[config.mk]
export PLATFORM = ihp-sg13g2
export DESIGN_NAME = conv3x3_stream_unit
export DESIGN_NICKNAME = d
export VERILOG_FILES = /design/src/rtl/conv3x3_stream_unit.sv
export SDC_FILE = /design/constraint.sdc
export NUM_CORES = 2
export LEC_CHECK = 0
export BUFFER_PORTS_ARGS = -buffer_cell sg13g2_buf_2
export CAP_MARGIN = 10
export CORE_ASPECT_RATIO = 0.75
export CORE_MARGIN = 20
export CORE_UTILIZATION = 56
export CTS_CLUSTER_SIZE = 5
export DETAILED_ROUTE_END_ITERATION = 7
export HOLD_SLACK_MARGIN = 0.15
export PLACE_DENSITY = 0.81
export SYNTH_ARGS = -nofsm -noshare
export SYNTH_HDL_FRONTEND = slang
export SYNTH_SLANG_ARGS = --single-unit
[constraint.sdc]
create_clock -name clk_i -period 15.15 [get_ports clk_i]
set_clock_uncertainty 0.15 [all_clocks]
set_input_delay 0.7575 -clock clk_i [delete_from_list [all_inputs] [get_ports clk_i]]
set_output_delay 0.7575 -clock clk_i [all_outputs]
set_load 0.005 [all_outputs]
[src/rtl/conv3x3_stream_unit.sv]
// Streaming 3x3 convolution: two line buffers plus a sliding window, four run-time kernels,
// zero-padded borders, valid/ready on both sides and a frame-done flag.
module conv3x3_stream_unit #(
  parameter int PIXEL_BIT  = 8,
  parameter int IMG_WIDTH  = 32,
  parameter int IMG_HEIGHT = 32,
  parameter int ROW_BIT    = $clog2(IMG_HEIGHT),
  parameter int COL_BIT    = $clog2(IMG_WIDTH)
) (
  input  logic                 clk_i,
  input  logic                 rst_i,
  input  logic                 baslat_i,
  input  logic [1:0]           mod_i,
  input  logic [PIXEL_BIT-1:0] veri_i,
  input  logic                 gecerli_i,
  output logic                 hazir_o,
  output logic [PIXEL_BIT-1:0] res_veri_o,
  output logic [ROW_BIT-1:0]   res_row_o,
  output logic [COL_BIT-1:0]   res_col_o,
  output logic                 res_gecerli_o,
  input  logic                 res_hazir_i,
  output logic                 res_bitti_o,
  output logic                 mesgul_o
);

  localparam int FR_BIT  = $clog2(IMG_HEIGHT + 1);
  localparam int FC_BIT  = $clog2(IMG_WIDTH + 1);
  localparam int ACC_BIT = PIXEL_BIT + 5;
  localparam logic [FR_BIT-1:0]  LAST_FR  = FR_BIT'(IMG_HEIGHT);
  localparam logic [FC_BIT-1:0]  LAST_FC  = FC_BIT'(IMG_WIDTH);
  localparam logic [ROW_BIT-1:0] LAST_ROW = ROW_BIT'(IMG_HEIGHT - 1);
  localparam logic [COL_BIT-1:0] LAST_COL = COL_BIT'(IMG_WIDTH - 1);
  localparam logic signed [ACC_BIT-1:0] PIX_MAX = ACC_BIT'((1 << PIXEL_BIT) - 1);

  typedef enum logic [1:0] {ST_IDLE, ST_RUN, ST_DONE} state_t;

  state_t                 state_reg;
  logic [1:0]             mode_reg;
  logic [FR_BIT-1:0]      fr_reg;
  logic [FC_BIT-1:0]      fc_reg;
  logic                   feed_done_reg;
  logic [PIXEL_BIT-1:0]   lb0_reg [IMG_WIDTH+1];
  logic [PIXEL_BIT-1:0]   lb1_reg [IMG_WIDTH+1];
  logic [PIXEL_BIT-1:0]   win_reg [3][2];
  logic [PIXEL_BIT-1:0]   res_veri_reg;
  logic [ROW_BIT-1:0]     res_row_reg;
  logic [COL_BIT-1:0]     res_col_reg;
  logic                   res_gecerli_reg;
  logic                   res_bitti_reg;
  logic                   mesgul_reg;

  logic                   real_pos, produces, adv_ok, step, top_pad, left_pad;
  logic [PIXEL_BIT-1:0]   pix_in;
  logic [PIXEL_BIT-1:0]   col_new [3];
  logic signed [ACC_BIT-1:0] prod [9];
  logic signed [ACC_BIT-1:0] sum, abs_sum;
  logic [PIXEL_BIT-1:0]   result;

  function automatic logic signed [ACC_BIT-1:0] coef(input logic [1:0] mode, input int r, input int c);
    int k;
    k = 0;
    case (mode)
      2'd0:    k = (r == 1 && c == 1) ? 1 : 0;
      2'd1:    k = (c - 1) * ((r == 1) ? 2 : 1);
      2'd2:    k = (r - 1) * ((c == 1) ? 2 : 1);
      default: k = ((r == 1) ? 2 : 1) * ((c == 1) ? 2 : 1);
    endcase
    return ACC_BIT'(k);
  endfunction

  assign real_pos = (fr_reg < LAST_FR) && (fc_reg < LAST_FC);
  assign produces = (fr_reg != '0) && (fc_reg != '0);
  assign adv_ok   = (state_reg == ST_RUN) && !feed_done_reg &&
                    (!res_gecerli_reg || res_hazir_i || !produces);
  assign hazir_o  = adv_ok && real_pos;
  assign step     = adv_ok && (!real_pos || gecerli_i);
  assign pix_in   = real_pos ? veri_i : '0;

  // Right and bottom borders arrive as injected zeros; top and left must be masked explicitly.
  assign top_pad  = (fr_reg <= FR_BIT'(1));
  assign left_pad = (fc_reg == FC_BIT'(1));
  assign col_new[0] = lb1_reg[fc_reg];
  assign col_new[1] = lb0_reg[fc_reg];
  assign col_new[2] = pix_in;

  genvar gi;
  generate
    for (gi = 0; gi < 9; gi++) begin : g_tap
      localparam int R = gi / 3;
      localparam int C = gi % 3;
      logic [PIXEL_BIT-1:0] raw;
      logic                 tap_zero;
      if (C == 2) begin : g_new
        assign raw = col_new[R];
      end else begin : g_win
        assign raw = win_reg[R][C];
      end
      assign tap_zero = ((R == 0) && top_pad) || ((C == 0) && left_pad);
      assign prod[gi] = tap_zero ? '0 :
                        $signed({{(ACC_BIT-PIXEL_BIT){1'b0}}, raw}) * coef(mode_reg, R, C);
    end
  endgenerate

  always_comb begin
    sum = '0;
    for (int i = 0; i < 9; i++) sum = sum + prod[i];
  end

  assign abs_sum = sum[ACC_BIT-1] ? -sum : sum;

  always_comb begin
    case (mode_reg)
      2'd0:        result = sum[PIXEL_BIT-1:0];
      2'd1, 2'd2:  result = (abs_sum > PIX_MAX) ? {PIXEL_BIT{1'b1}} : abs_sum[PIXEL_BIT-1:0];
      default:     result = sum[PIXEL_BIT+3:4];
    endcase
  end

  always_ff @(posedge clk_i or posedge rst_i) begin
    if (rst_i) begin
      state_reg       <= ST_IDLE;
      mode_reg        <= '0;
      fr_reg          <= '0;
      fc_reg          <= '0;
      feed_done_reg   <= 1'b0;
      for (int i = 0; i <= IMG_WIDTH; i++) begin
        lb0_reg[i] <= '0;
        lb1_reg[i] <= '0;
      end
      for (int r = 0; r < 3; r++) begin
        win_reg[r][0] <= '0;
        win_reg[r][1] <= '0;
      end
      res_veri_reg    <= '0;
      res_row_reg     <= '0;
      res_col_reg     <= '0;
      res_gecerli_reg <= 1'b0;
      res_bitti_reg   <= 1'b0;
      mesgul_reg      <= 1'b0;
    end else if (state_reg != ST_RUN) begin
      if (baslat_i) begin
        state_reg     <= ST_RUN;
        mode_reg      <= mod_i;
        fr_reg        <= '0;
        fc_reg        <= '0;
        feed_done_reg <= 1'b0;
        res_bitti_reg <= 1'b0;
        mesgul_reg    <= 1'b1;
      end
    end else begin
      if (step) begin
        lb0_reg[fc_reg] <= pix_in;
        lb1_reg[fc_reg] <= lb0_reg[fc_reg];
        for (int r = 0; r < 3; r++) begin
          win_reg[r][0] <= win_reg[r][1];
          win_reg[r][1] <= col_new[r];
        end
        if (fc_reg == LAST_FC) begin
          fc_reg <= '0;
          if (fr_reg == LAST_FR) feed_done_reg <= 1'b1;
          else                   fr_reg <= fr_reg + 1'b1;
        end else begin
          fc_reg <= fc_reg + 1'b1;
        end
      end
      // Output pixel (fr-1, fc-1) is complete once its bottom-right neighbour is fed.
      if (step && produces) begin
        res_gecerli_reg <= 1'b1;
        res_veri_reg    <= result;
        res_row_reg     <= ROW_BIT'(fr_reg - 1'b1);
        res_col_reg     <= COL_BIT'(fc_reg - 1'b1);
      end else if (res_hazir_i) begin
        res_gecerli_reg <= 1'b0;
      end
      if (res_gecerli_reg && res_hazir_i && res_row_reg == LAST_ROW && res_col_reg == LAST_COL) begin
        state_reg     <= ST_DONE;
        res_bitti_reg <= 1'b1;
        mesgul_reg    <= 1'b0;
      end
    end
  end

  assign res_veri_o    = res_veri_reg;
  assign res_row_o     = res_row_reg;
  assign res_col_o     = res_col_reg;
  assign res_gecerli_o = res_gecerli_reg;
  assign res_bitti_o   = res_bitti_reg;
  assign mesgul_o      = mesgul_reg;

endmodule
==> metrics.md <==
| Metric | Value |
|---|---|
| Status | finished with violations |
| Failing checks | fanout limit |
| Synth Instances | 4,000 |
| Slew headroom | 67.0% |
| DRT Pass-1 Iters | 6 |
| Most frequent cells in the layout | dfrbpq_1 (612), nand2_1 (518), buf_1 (474) |
| DP Wirelength | between 100,000 and 150,000 µm |
| Startpoint Class | flop |
| Max-fanout violation count | 1 |
| Die ar. | 152,000 µm² |
| Initial core utilization | approximately 57% |
| Worst-Margin Slew | about 830 ps |
| Setup crit end kind | flop |
| Synthesized flop and latch total | between 600 and 700 |
| GRT Util Overall | roughly 15% |
| Post-Syn Area | about 69,000 µm² |
| F_max | approximately 0.15 GHz |
| Core area | around 120,000 µm² |
| Static Leak | between 3000 and 4000 nW |
| Top cell type's share of synthesized area | 43.8% |
| Num ports | 37 |
| Row count | roughly 80 |
| Yosys top cell by area | dfrbpq_1 |
| Tmin final | around 6600 ps |
| RR Startpoint | fc_reg[1]$_DFFE_PP0P_ |
| Share of layout cells above drive strength 1 | 5.79% |
| Nets | ~4,300 |
| WP buf/inv | 6 |
| WP data arrival | about 6700 ps |
| Final Max Tran Viols | 0 |
| Worst-path clk slew | about 20 ps |
| Proportion of synthesized chip area in sequential cells | a little over two fifths |
| DR iter-0 viols | 3,041 |
| Synth unique cells | 43 |
| Vias in the first global route | around 32,000 |
| Ant diodes | 0 |
| Syn nets | 4,015 |
| Metal4 Usage GRT | 1.34% |
| Hold Path Class | flop to flop |
| Slowest CP cell | o21ai_1 |
| Tcrit/Tclk final | roughly 43% |
| Post-DP Area | ~67,000 µm² |
| First-pass GRT wire length | around 260,000 µm |
| Gr ovfl total | 0 |
| CTS tree | done |
| Synth Flop Type | dfrbpq_1 |
| Worst-path fanout max | 8 |
| Num Clock Sinks | between 600 and 700 |
| R2R cell count | 30 |
| Max-Cap Viols | 0 |
| Largest net degree at the start of global routing | 17 |
| Synth warn | 1 |
| Drt wl/cell | just over 40 µm |
| H-tree depth | 5 |
| Critical Path Start | fc_reg[1]$_DFFE_PP0P_ |
| Final Hold Vio Count | 0 |
| Vias per Instance | roughly 7.7 |
| GRT busiest layer | Metal2 |
| Setup CP Type | flop to flop |
| Initial antenna violation count | 0 |
| Setup tns final | 0 ps |
| Final RePlAce weighted congestion | between 0.5 and 0.6 |
| Inserted Clock Buffers | 172 |
| Synth-to-Final Area Change | 12.6% |
| Die height | ~340 µm |
| Worst-case clock buffer depth | 4 |
| Post-route ant nets | 0 |
| Avg Cell Area, Syn | between 15 and 20 µm² |
| R2r endpoint | res_veri_o[7]$_DFFE_PP0P_ |
| Clk root buf | buf_16 |
| Metal2 Use GR | about a third |
| Worst skew pair latency | ~400 ps |
| Setup crit end | res_veri_o[7]$_DFFE_PP0P_ |
| Reg2reg setup slack | approximately 8600 ps |
| Finished Core Util | between 60% and 70% |
| Final wirelength | around 180,000 µm |
| Die Width | roughly 440 µm |
| Cell family with most CP delay | buffers and inverters |
| Final setup violation count | 0 |
| Finished layout cell area | approximately 77,000 µm² |
| Worst stage delay on the critical path | between 500 and 600 ps |
| Port Buffers | 36 |
| Most common cell after layout, fill and taps aside | dfrbpq_1 |
| RSZ-0062 raised after global routing | false |
| Stages on the worst setup path | 30 |
| Drt drc | 0 |
| GRT Metal3 Usage | 25.2% |
| Tap cells | 0 |
| Max VDD drop | between 4 and 5 mV |
| Synth area leaders | dfrbpq_1 (44%), mux2_1 (11%), o21ai_1 (6.2%), nand2_1 (5.5%), mux4_1 (4.7%) |
| Power density cells | between 100 and 150 nW/µm² |
| CP dominant cell by count | buf_1 |
| Via count | between 30,000 and 40,000 |
| CP required | approximately 15,000 ps |
## worst min-delay path by stage
stage	startpoint	end	depth (start not counted)
2_1_floorplan	lb0_reg[3]$_DFFE_PP0P_	lb0_reg[3]$_DFFE_PP0P_	1
3_3_place_gp	lb0_reg[6]$_DFFE_PP0P_	lb0_reg[6]$_DFFE_PP0P_	1
3_5_place_dp	lb0_reg[6]$_DFFE_PP0P_	lb0_reg[6]$_DFFE_PP0P_	1
4_1_cts	lb0_reg[234]$_DFFE_PP0P_	lb0_reg[234]$_DFFE_PP0P_	2
5_1_grt	lb0_reg[3]$_DFFE_PP0P_	lb0_reg[3]$_DFFE_PP0P_	1
6_report	lb0_reg[89]$_DFFE_PP0P_	lb0_reg[89]$_DFFE_PP0P_	2
## cells in the mapped netlist, types with 5 or more instances
library cell  count
nor3_1           74
nor4_2            7
nand2b_1         63
nand2_1         518
nand3b_1         13
buf_4            40
nor2_1          216
buf_1           326
mux4_1           85
and4_1           12
nor4_1           29
or4_1            27
inv_1            63
a221oi_1         75
buf_2            87
dfrbpq_1        612
or2_1            33
buf_8            58
and3_1           20
nor2_2            8
xnor2_1         143
or3_1            23
xor2_1           50
and2_1           66
a21oi_1         142
o21ai_1         467
nand3_1         106
a22oi_1          51
nand4_1          50
nor2b_1          36
a21o_1           56
mux2_1          421
nand2_2           5
## tightest hold or removal path, stage by stage (launching register included)
cell and delay, ps:
dfrbpq_1 180, nand2_1 40, o21ai_1 40
## power breakdown
part	switching (mW)	total (mW)	internal (mW)
registers	0.222	3.01	2.79
logic	2.63	4.35	1.73
clock network	0.674	2.38	1.70
total	3.52	9.74	6.22
## cell type report
type | instances | area, µm²
inverters | 68 | 383
fillers | 5217 | 43400
clock buffers | 178 | 8050
flip-flops and latches | 612 | 30000
multi-input cells | 2806 | 32900
repair buffers | 635 | 5810
## timing repair
action,in CTS,in global routing
gates resized for setup,0,0
hold endpoints to repair,125,0
setup buffers,0,0
hold buffers,125,0
## layer usage
metal	routed length, µm	vias to the layer above	share of wire [%]
Metal1	-	15000	-
Metal2	75900	15800	43
Metal3	82700	2168	47
Metal4	13900	176	7.9
Metal5	2910	-	1.7
## kinds of logic (layout without fill, tap and decap cells)
kind of cell / count (synthesis) / count (layout) / share of synthesized area, %
buffers and inverters: 582 / 881 / 8.21
muxes: 507 / 507 / 15.9
DFF: 612 / 612 / 43.8
and+or+nand+nor: 1310 / 1310 / 16.4
AOI/OAI and AO/OA: 796 / 796 / 11.6
xor gates and xnor gates: 193 / 193 / 4.09
## per-stage QoR
step | worst slack (ps) | cells | hold WS, ps | total power, mW
finish | 8570 | 4299 | 144 | 9.74
global route | 8290 | 4299 | 156 | 10.1
CTS | 8870 | 4299 | 150 | 9.52
detailed placement | 8940 | 3996 | 118 | 7.03
global placement | 9200 | 3996 | 116 | 6.94
floorplan | 3770 | 4000 | 107 | 6.51
Power figures use the tool's default switching activity.
